File: src/rtl/twos_conv_serial.sv
// Bit-serial two's-complement converter: PASS / NEG / ABS / SM2TC, one bit per clock, LSB first.
// Latency: result valid WIDTH cycles after accept; accepts spaced at least WIDTH+2 cycles apart.
// Backpressure: result and ovf held in DONE until out_ready; in_ready is high only in IDLE.
// Optional overflow flag output enabled by defining TWOS_CONV_OVF_EN.
module twos_conv_serial #(
  parameter int WIDTH = 8
) (
  input  logic             clk,
  input  logic             rst_n,
  input  logic             in_valid,
  output logic             in_ready,
  input  logic [WIDTH-1:0] operand,
  input  logic [1:0]       mode,
  output logic             out_valid,
  input  logic             out_ready,
  output logic [WIDTH-1:0] result
`ifdef TWOS_CONV_OVF_EN
  ,
  output logic             ovf
`endif
);

  localparam int CW = $clog2(WIDTH);
  localparam logic [CW-1:0] LAST = CW'(WIDTH - 1);

  localparam logic [1:0] M_PASS  = 2'b00;
  localparam logic [1:0] M_NEG   = 2'b01;
  localparam logic [1:0] M_ABS   = 2'b10;
  localparam logic [1:0] M_SM2TC = 2'b11;

  typedef enum logic [1:0] {
    IDLE  = 2'd0,
    SHIFT = 2'd1,
    DONE  = 2'd2
  } state_t;

  state_t           state;
  logic [WIDTH-1:0] shreg;
  logic [CW-1:0]    cnt;
  logic [1:0]       mode_q;
  logic             inv;
  logic             seen_one;

  logic             accept;
  logic             last;
  logic             bit_in;
  logic             bit_out;
  logic             inv_next;

  // Handshake flags come straight from state so no input reaches an output combinationally.
  assign in_ready  = (state == IDLE);
  assign out_valid = (state == DONE);
  assign accept    = in_valid && (state == IDLE);

  // Invert decision for the new operand: always for NEG, by sign for ABS and SM2TC.
  always_comb begin
    inv_next = 1'b0;
    case (mode)
      M_NEG:          inv_next = 1'b1;
      M_ABS, M_SM2TC: inv_next = operand[WIDTH-1];
      default:        inv_next = 1'b0;
    endcase
  end

  // Per-step bit: SM2TC drops the sign bit so the magnitude is zero-extended,
  // then bits after the first 1 are inverted when negating.
  always_comb begin
    last   = (cnt == LAST);
    bit_in = shreg[0];
    if (mode_q == M_SM2TC && last) begin
      bit_in = 1'b0;
    end
    bit_out = (inv && seen_one) ? ~bit_in : bit_in;
  end

  // Control FSM plus serial datapath; result fills from the MSB end.
  always_ff @(posedge clk or negedge rst_n) begin
    if (!rst_n) begin
      state    <= IDLE;
      shreg    <= '0;
      result   <= '0;
      cnt      <= '0;
      mode_q   <= M_PASS;
      inv      <= 1'b0;
      seen_one <= 1'b0;
    end else begin
      case (state)
        IDLE: begin
          if (accept) begin
            shreg    <= operand;
            mode_q   <= mode;
            inv      <= inv_next;
            seen_one <= 1'b0;
            cnt      <= '0;
            state    <= SHIFT;
          end
        end
        SHIFT: begin
          result   <= {bit_out, result[WIDTH-1:1]};
          shreg    <= {1'b0, shreg[WIDTH-1:1]};
          seen_one <= seen_one | bit_in;
          cnt      <= cnt + 1'b1;
          if (last) begin
            state <= DONE;
          end
        end
        DONE: begin
          if (out_ready) begin
            state <= IDLE;
          end
        end
        default: state <= IDLE;
      endcase
    end
  end

`ifdef TWOS_CONV_OVF_EN
  // Overflow: negating the most negative value, seen as a 1 at the MSB with no earlier 1.
  always_ff @(posedge clk or negedge rst_n) begin
    if (!rst_n) begin
      ovf <= 1'b0;
    end else if (accept) begin
      ovf <= 1'b0;
    end else if (state == SHIFT && last && (mode_q == M_NEG || mode_q == M_ABS) &&
                 inv && !seen_one && bit_in) begin
      ovf <= 1'b1;
    end
  end
`endif

endmodule
File: config.mk
export PLATFORM = ihp-sg13g2
export DESIGN_NAME = twos_conv_serial
export DESIGN_NICKNAME = d
export VERILOG_FILES = /design/src/rtl/twos_conv_serial.sv
export SDC_FILE = /design/constraint.sdc
export NUM_CORES = 1
export LEC_CHECK = 0
export CAP_MARGIN = 20
export CORE_MARGIN = 24
export CORE_UTILIZATION = 35
export CTS_CLUSTER_DIAMETER = 30
export DETAILED_ROUTE_END_ITERATION = 12
export DONT_BUFFER_PORTS = 1
export GPL_TIMING_DRIVEN = 0
export HOLD_SLACK_MARGIN = 0.03
export PLACE_DENSITY = 0.55
export SKIP_LAST_GASP = 1
export SYNTH_ARGS = -nofsm -noshare
export SYNTH_HDL_FRONTEND = slang
export SYNTH_SLANG_ARGS = --single-unit
File: constraint.sdc
create_clock -name clk -period 1.82 [get_ports clk]
set_input_delay 0.182 -clock clk [delete_from_list [all_inputs] [get_ports clk]]
set_output_delay 0.182 -clock clk [all_outputs]
set_load 0.1 [all_outputs]
# Yosys cells after proc, flatten, opt, wreduce, memory -nomap -nowiden
# Index checks and enable logic that the tools add are counted.
[totals]
register_bits = 25
latch_bits = 0
mem_bits_rw = 0
mem_bits_ro = 0
in_bits = 14
output_inout_bits = 10
elab_cells = 42
memories = 0
[classes]
n_addsub = 1
mul = 0
div_mod_pow = 0
order_cmp = 0
n_eq_ne = 10
shifts = 0
muxes = 13
bitwise_logic = 2
n_reduce_logical = 9
[op_table]
columns = ["op", "count"]
rows = [
  ["8-bit one-hot mux with 2 select lines", 1],
  ["2-bit equality test (second input constant)", 4],
  ["8-bit 2-to-1 mux", 1],
  ["2-bit 2-to-1 mux", 3],
  ["2-bit one-hot mux with 3 select lines", 1],
  ["3-bit one-hot mux with 2 select lines", 1],
  ["2-bit by 1-bit equality test with 1-bit output (second input constant)", 2],
  ["2-bit by 1-bit inequality test with 1-bit output (second input constant)", 2],
  ["1-bit one-hot mux with 2 select lines", 2],
  ["2-bit AND reduction", 2],
  ["3-bit by 1-bit adder with 3-bit output (second input constant)", 1],
  ["3-bit equality test (second input constant)", 1],
  ["1-bit logical AND", 3],
  ["1-bit 2-to-1 mux", 3],
  ["3-bit 2-to-1 mux", 1],
  ["3-bit AND reduction", 1],
  ["2-bit zero test", 1],
  ["2-bit inequality test (second input constant)", 1],
  ["2-bit nonzero test", 1],
  ["2-bit OR reduction", 1],
  ["1-bit inverter", 1],
  ["1-bit OR", 1],
]

# Logic depth before layout (Yosys ltp)
# Gate-level depths: netlist (run 1).
[logic_depth]
word_depth = 5
depth_mapped = 5
mapped_depth_nobuf = 4

# Least setup slack after synthesis (run 1)
# No wires, ideal clock.
[synth_path]
path_kind = "register to register"
startpoint = "register state[0]"
endpoint = "register state[1]"
setup_time_ns = 0.130
t_arrival_ns = 1.105
t_required_ns = 1.690
slack_ns = 0.585
stages_incl_launch_ff = 5
n_path_buf = 1
synth_period_minus_slack_ns = 1.235
path_cell_list = "dfrbpq_1 -> buf_8 -> nor2_1 -> nand2b_1 -> o21ai_1"
[synth_between]
word_cells_on_any_way = 9
cone_classes = "eq/ne: 5; mux: 1; reduce/logical: 3"
[synth_lines]
columns = ["element", "line_no", "source"]
rows = [
  ["from (decl)", "37", "state_t state;"],
  ["from (signal assigned)", "79", "state <= IDLE;"],
  ["from (signal assigned)", "95", "state <= SHIFT;"],
  ["from (signal assigned)", "104", "state <= DONE;"],
  ["2-bit equality test (*)", "-", ""],
  ["via out_valid", "14", "output logic out_valid,"],
  ["2-bit by 1-bit inequality test with 1-bit output (no source line)", "-", ""],
  ["3-bit AND reduction (no source line)", "-", ""],
]
# Mark *: on every way through the listed nets, which the timed path passes. The rest lies on a longest branch.
# A chain may end at the register's enable or synchronous reset.

# Worst setup path in the final report (run 1)
[layout_path]
startpoint = "register state[0]"
endpoint = "output port out_valid"
[layout_between]
elab_chain_cells = 1
[layout_rtl]
columns = ["element", "line_no", "source"]
rows = [
  ["2-bit equality test", "52", "assign out_valid = (state == DONE);"],
  ["to (decl)", "14", ""],
]
# Every way passes these cells.

==> impl_results.md, run 1 <==
* CP cell instances: buf_8, buf_1, nor2_1
* Grt total ovfl at 0
* Max-slew headroom at 64.4%
* Die Height at 125 µm
* VDD IR max at 3610 µV
* Fmax at 0.662 GHz
* Min-delay worst type: input pin to asynchronous set/reset pin
* Mean area per synthesized cell at between 15 and 20 µm²
* CP Class: register to output pin
* Post-CTS Resized at 0
* H-Tree Depth at 2
* Crit path required time at ~1.6 ns
* Final worst path period share at 83.0%
* Synth Register Bits at 25
* Critical Path Fanout Max at 8
* Synth Warn # at 1
* Setup TNS at 0 ns
* Max-fanout violation count at 0
* DR DRC count at 0
* GR Metal4 Demand/Resource at 0%
* Diodes inserted at 0
* First-pass GRT wire length at ~5600 µm
* Status: finished, final reports clean
* Layer with the highest usage: Metal2
* Synthesized cell area at 2060 µm²
* WL/cell at 29.8 µm
* Layout Nets at 132
* Main synth FF type: dfrbpq_1
* Synthesized instance count at 106
* Total nets after synthesis at 120
* Critical path buffer and inverter count at 2
* Placed wire-length estimate at around 2700 µm
* Average via count per standard cell at between 6 and 7
* Share of layout cells above drive strength 1 at 9.24%
* Critical-path top delay cell: nor2_1
* Reg2reg start: state[0]$_DFFE_PN0P_
* Initial Util at 37.6%
* Clock Latency Late Sink at 0.19 ns
* CTS buffer count at 5
* Synth area leader: dfrbpq_1
* Crit path DAT at around 1.3 ns
* Metal2 usage at 7.92%
* Static Leak at 215 nW
* Worst Setup End Kind: output pin
* Root buffer cell: buf_4
* Endpoints failing setup at 0
* Synth cell types at 18
* Drt first pass iters at 4
* Number of global-route vias before repair at 810
* Top cells by area, synth: dfrbpq_1 (59%), mux2_1 (8.8%), o21ai_1 (6.6%), a22oi_1 (5.3%), nand2_1 (4.9%)
* Max-cap violations at 0
* RSZ-0062 raised after global routing: no
* Util after Layout at roughly 40%
* Cell Rows at 19
* Post-synth top area share at 59.5%
* Power per Cell Area at 987 nW/µm²
* Largest net degree at the start of global routing at 26
* Cell family with most CP delay: simple AND/OR/NAND/NOR gates
* Final GP Congestion at 0.499
* Final hold vios at 0
* Worst reg2reg setup slack at 0.33 ns
* Routed vias at 772
* Die area at 15,600 µm²
* Final min period at between 1.5 and 2 ns
* Cts hold-fix bufs at 0
* TAP cells at 0
* Routed Antenna Nets at 0
* CP Launch Type: register
* DR iter-0 viols at 29
* Clock Sink Count at 25
* Metal3 Use GR at 5.56%
* Worst Skew at 0.00648 ns
* Max Slew Vio Count at 0
* Synth cell count leaders: dfrbpq_1 (25), o21ai_1 (15), nand2_1 (14), a22oi_1 (10), mux2_1 (10)
* CTS tree: built
* Initial antenna violation count at 0
* Worst Tran Pin Value at 0.893 ns
* Dominant cell by count in the synthesized netlist: dfrbpq_1
* GRT Total Usage at 3.31%
* Worst r2r dst: state[1]$_DFFE_PN0P_
* Register area share after synthesis at 59.5%
* R2R cell count at 5
* Total Wirelength at 3550 µm
* Die Wd at 125 µm
* CORE AREA at 5480 µm²
* Post-CTS Setup Repair Bufs at 0
* Clock transition at the registers of the reported paths at 0.05 ns
* Area growth, synth to finish at 6.26%
* Port bufs at 0
* Max clock buf depth at 2
* CP max stage delay at approximately 0.71 ns
* Ports at 24
-- cell type report --
cell class	instances	area, µm²
Fill cell	341	3290
Sequential cell	25	1220
Multi-Input combinational cell	71	735
Buffer	6	81.6
Clock buffer	5	72.6
Timing Repair Buffer	5	36.3
Inverter	4	21.8
Clock inverter	3	16.3
-- worst register-to-register path, stage delays in order (launching register included) --
cell and delay (ns):
dfrbpq_1 0.20, buf_8 0.08, buf_1 0.14, nor2_1 0.71
nand2b_1 0.16, o21ai_1 0.06
-- stage by stage --
stage               area (µm²)  setup slack [ns]  instances  power, mW  hold WS (ns)
global route              2190             0.224        119       2.28        0.0720
finish                    2190             0.310        119       2.16        0.0838
floorplan                 2060             0.585        106       1.83         0.263
detailed placement        2100             0.245        111       1.95         0.277
CTS                       2180            0.0168        119       2.18        0.0878
global placement          2060             0.466        106       1.92         0.274
-- registers in the layout, indices dropped and copies added, names as in the netlist --
register / cells
shreg: 8
mode_q: 2
cnt: 3
seen_one: 1
state: 2
inv: 1
result: 8
-- per-layer routing --
metal   wire length [µm]  share of wire, %  vias up
Metal1                 -                 -      409
Metal2              1870                53      358
Metal3              1650                47        5
Metal4                26              0.73        0
Metal5                 0                 0        -
-- worst max path at each step --
stage | startpoint | to | slack [ns] | cells after the start
after floorplan | state[0]$_DFFE_PN0P_ | state[1]$_DFFE_PN0P_ | 0.58 | 4
after global placement | state[1]$_DFFE_PN0P_ | state[1]$_DFFE_PN0P_ | 0.47 | 4
after detailed placement | state[0]$_DFFE_PN0P_ | in_ready | 0.24 | 5
after CTS | state[0]$_DFFE_PN0P_ | in_ready | 0.02 | 5
after global routing | state[0]$_DFFE_PN0P_ | out_valid | 0.22 | 3
final | state[0]$_DFFE_PN0P_ | out_valid | 0.31 | 3
-- power breakdown --
part	switching, mW	total [mW]	internal, mW
Clock	0.118	0.225	0.107
Combinational	0.215	0.451	0.236
Sequential	0.409	1.48	1.07
Total	0.742	2.16	1.42
-- cell families after synthesis --
group / Yosys count / synth area share, %
simple gates: 33 / 13.2
compound gates: 27 / 12.8
buf+inv: 10 / 5.02
xor+xnor: 1 / 0.705
mux: 10 / 8.81
flops: 25 / 59.5
-- placed cells by master, fill, tap and decap left out, drive strengths merged, types with 2 or more instances in the layout --
master / n
a21oi: 2
a22oi: 10
and2: 2
buf: 16
dfrbpq: 25
inv: 7
mux2: 10
nand2: 14
nand2b: 4
nor2: 4
nor2b: 7
o21ai: 15
No activity file was read; power rests on OpenSTA's default activity.
==> run 2: changes to the inputs <==
- ABC_AREA: default -> 1
- PLACE_DENSITY: 0.55 -> 0.57
- clock period: 1.82 -> 1.35 ns (I/O delays scaled with it)
==> run 2 against run 1 <==
Worst hold slack got worse by 0.043 ns; sequential power increased by 39%; setup slack worse by 0.14 ns; cell count is 11% higher; combinational power is 78% higher; die area fell by 0.76%; clock skew down 0.0038 ns; largest power group unchanged; register-to-register slack got worse by 0.16 ns.
==> impl_results.md, run 2 <==
* Register area share after synthesis at 60.2% (+0.74 points)
* Die Height at 124 µm (-0.38%)
* Top cells by area, synth: dfrbpq_1 (60%), nand2_1 (8.6%), a21oi_1 (4.9%), o21ai_1 (4.9%), inv_1 (4.3%)
* Max-slew headroom at 80.5% (+16 points)
* Crit path DAT at 1.25 ns (-0.08 ns)
* CP max stage delay at 0.40 ns (-0.31 ns)
* Critical path buffer and inverter count at 0 (-2)
* Area growth, synth to finish at 7.14%
* Root buffer cell: buf_4
* DR DRC count at 0 (unchanged)
* P_sw at 1.20 mW (+61%)
* RSZ-0062 raised after global routing: no
* Wl on Metal2 at 1940 µm (+3.8%)
* Dominant cell by count in the synthesized netlist: dfrbpq_1
* Compound-Gate Fraction of Synth Area at 14.3% (+1.5 points)
* Commonest non-fill, non-tap cells in the layout: dfrbpq_1 (25), nand2_1 (24), inv_1 (19)
* Die area at 15,400 µm² (-0.76%)
* TAP cells at 0 (unchanged)
* Internal power at 1.96 mW (+39%)
* Placed wire-length estimate at 2700 µm (+1.7%)
* Worst Tran Pin Value at 0.489 ns (-0.404 ns)
* Max Slew Vio Count at 0 (unchanged)
* Share of layout cells above drive strength 1 at 12.1% (+2.9 points)
* Total nets after synthesis at 132 (+10%)
* Metal3 routed WL at 1540 µm (-7.0%)
* Power per Cell Area at 1450 nW/µm² (+47%)
* Total Wirelength at 3500 µm (-1.4%)
* Average via count per standard cell at 6.00 (-7.5%)
* Final min period at 1.18 ns
* Layout Nets at 145 (+9.8%)
* Synth cell types at 19 (+1)
* Static Leak at 213 nW (-1.2%)
* Largest regs: result x8, shreg x8, cnt x3
* H-Tree Depth at 2 (unchanged)
* Clock Sink Count at 25 (unchanged)
* CTS buffer count at 5 (unchanged)
* Die Wd at 124 µm (-0.38%)
* Mux cell area share after synthesis at 2.68% (-6.1 points)
* Crit path required time at 1.42 ns (-0.22 ns)
* WL/cell at 26.5 µm (-11%)
* Routed Antenna Nets at 0 (unchanged)
* Synthesized instance count at 118 (+11%)
* Post-synth top area share at 60.2% (+0.74 points)
* Cell family with most CP delay: simple AND/OR/NAND/NOR gates
* Cell Rows at 19 (unchanged)
* Worst Setup End Kind: register
* R2R cell count at 3 (-2)
* Number of global-route vias before repair at 878 (+8.4%)
* Largest family of logic cells by synthesized area: simple AND/OR/NAND/NOR gates
* CTS tree: built
* Final worst path period share at 87.3%
* Worst reg2reg setup slack at 0.17 ns (-0.16 ns)
* First-pass GRT wire length at 5510 µm (-1.0%)
* Wire length on Metal4 at 21 µm (-19%)
* Synth area leader: dfrbpq_1
* Final hold vios at 0 (unchanged)
* Min-delay worst type: input pin to asynchronous set/reset pin
* GRT Total Usage at 3.25% (-0.051 points)
* CP cell instances: nor2_2, nand2_2, mux2_1
* Post-CTS Setup Repair Bufs at 0 (unchanged)
* Initial Util at 37.3% (-0.23 points)
* Port bufs at 0 (unchanged)
* Comb pwr share at 25.4% (+4.5 points)
* Largest net degree at the start of global routing at 26 (unchanged)
* Max clock buf depth at 2 (unchanged)
* CORE AREA at 5450 µm² (-0.63%)
* Clk pwr share at 9.6% (-0.8 points)
* Drt first pass iters at 4 (unchanged)
* Routed vias at 792 (+2.6%)
* Synth Register Bits at 25 (unchanged)
* Commonest non-fill, non-tap cell in the layout: dfrbpq_1
* DR iter-0 viols at 49 (+69%)
* Status: finished, final reports clean
* Main synth FF type: dfrbpq_1
* Critical Path Fanout Max at 7 (-1)
* Critical-path top delay cell: nor2_2
* Grt total ovfl at 0 (unchanged)
* Clock transition at the registers of the reported paths at 0.05 ns (about the same)
* Max-cap violations at 0 (unchanged)
* Endpoints failing setup at 0 (unchanged)
* Initial antenna violation count at 0 (unchanged)
* CP Launch Type: register
* Fmax at ~0.85 GHz
* Total stage count of the critical path at 3 (unchanged)
* Mean area per synthesized cell at 17.2 µm² (-11%)
* Synthesized cell area at 2030 µm² (-1.2%)
* Diodes inserted at 0 (unchanged)
* Fin Hold WS at 0.0407 ns (-0.0431 ns)
* Simple-gate share of the synthesized area at 14.6% (+1.4 points)
* Sw Share at 37.8% (+3.5 points)
* Setup TNS at 0 ns (unchanged)
* Max-fanout violation count at 0 (unchanged)
* Worst Skew at 0.00268 ns (-0.00380 ns)
* Final GP Congestion at 0.495 (-0.68%)
* Ports at 24 (unchanged)
* Synth Warn # at 1 (unchanged)
* Part of the power in registers at 65.0% (-3.7 points)
* CP Class: register to register
* VDD IR max at 34,300 µV (+850%)
* Xor and xnor fraction of the mapped netlist area at 0% (-0.70 points)
* Clock Latency Late Sink at 0.19 ns (about the same)
* Synth cell count leaders: dfrbpq_1 (25), nand2_1 (24), inv_1 (16), a21oi_1 (11), o21ai_1 (11)
## run 2: changes by cell type in the layout (fill, tap and decap cells not counted), sizes merged, moves of 3 or more
cell | before | now
nor2 | 4 | 8
nand2b | 4 | 1
a22oi | 10 | 7
inv | 7 | 21
o21ai | 15 | 11
nor2b | 7 | 1
mux2 | 10 | 3
nand2 | 14 | 26
a21oi | 2 | 11
## run 2: metrics by stage
| step | instances | power, mW | util [%] | setup WS (ns) | instance area, µm² |
|---|---|---|---|---|---|
| final | 132 | 3.16 | 40.0 | 0.172 | 2180 |
| after global routing | 132 | 3.33 | 40.0 | 0.0914 | 2180 |
| after CTS | 132 | 3.18 | 39.9 | 0.0277 | 2180 |
| after detailed placement | 123 | 2.88 | 38.0 | 0.0456 | 2070 |
| after global placement | 118 | 2.81 | 37.3 | 0.0755 | 2030 |
| after floorplan | 118 | 2.66 | - | 0.153 | 2030 |
## run 2: worst paths after layout
kind	startpoint	to
worst max register to register	state[0]$_DFFE_PN0P_	mode_q[1]$_DFFE_PN0P_
worst min-delay path	rst_n	shreg[0]$_DFFE_PN0P_
min in group clk	operand[7]	shreg[7]$_DFFE_PN0P_
worst max-delay path	state[0]$_DFFE_PN0P_	mode_q[1]$_DFFE_PN0P_
max in group asynchronous	rst_n	state[0]$_DFFE_PN0P_
worst min register to register	shreg[7]$_DFFE_PN0P_	shreg[7]$_DFFE_PN0P_
## run 2: kinds of logic after synthesis
family                 after synthesis
AOI/OAI and AO/OA                   30
muxes                                3
and+or+nand+nor                     38
buffers and inverters               22
DFF                                 25
## run 2: worst reg2reg max path: cells and delay by family (launching register included)
kind             cells  stage delay (ns)
AND/OR/NAND/NOR      2             0.66
multiplexers         1             0.19
flip-flops           1             0.22
## run 2: layer usage
metal / GRT usage [%] / vias up / share of wire [%]
Metal5: 0 / - / 0
Metal4: 0 / 0 / 0.60
Metal3: 5.42 / 6 / 44
Metal2: 7.87 / 351 / 55
Metal1: - / 435 / -
## run 2: layout make-up
cell class	instances	area, µm²
sequential	25	1220
fill	346	3270
buffer	4	61.7
clock buffer	5	72.6
timing repair buffer	6	52.6
clock inverter	3	16.3
multi-input combinational	71	646
inverter	18	105
## run 2: what timing repair did
item,CTS,global route
endpoints found under the hold margin,1,0
resized for setup,0,1
endpoints found under the setup margin,0,1
hold buffers,1,0
## run 2: power groups by stage
stage                     sequential (mW)  combinational [mW]  clock, mW
after floorplan                      2.03               0.634          0
after global placement               2.07               0.739          0
after detailed placement             2.08               0.800          0
after CTS                            2.07               0.807      0.312
after global routing                 2.09               0.897      0.342
final                                2.06               0.802      0.303
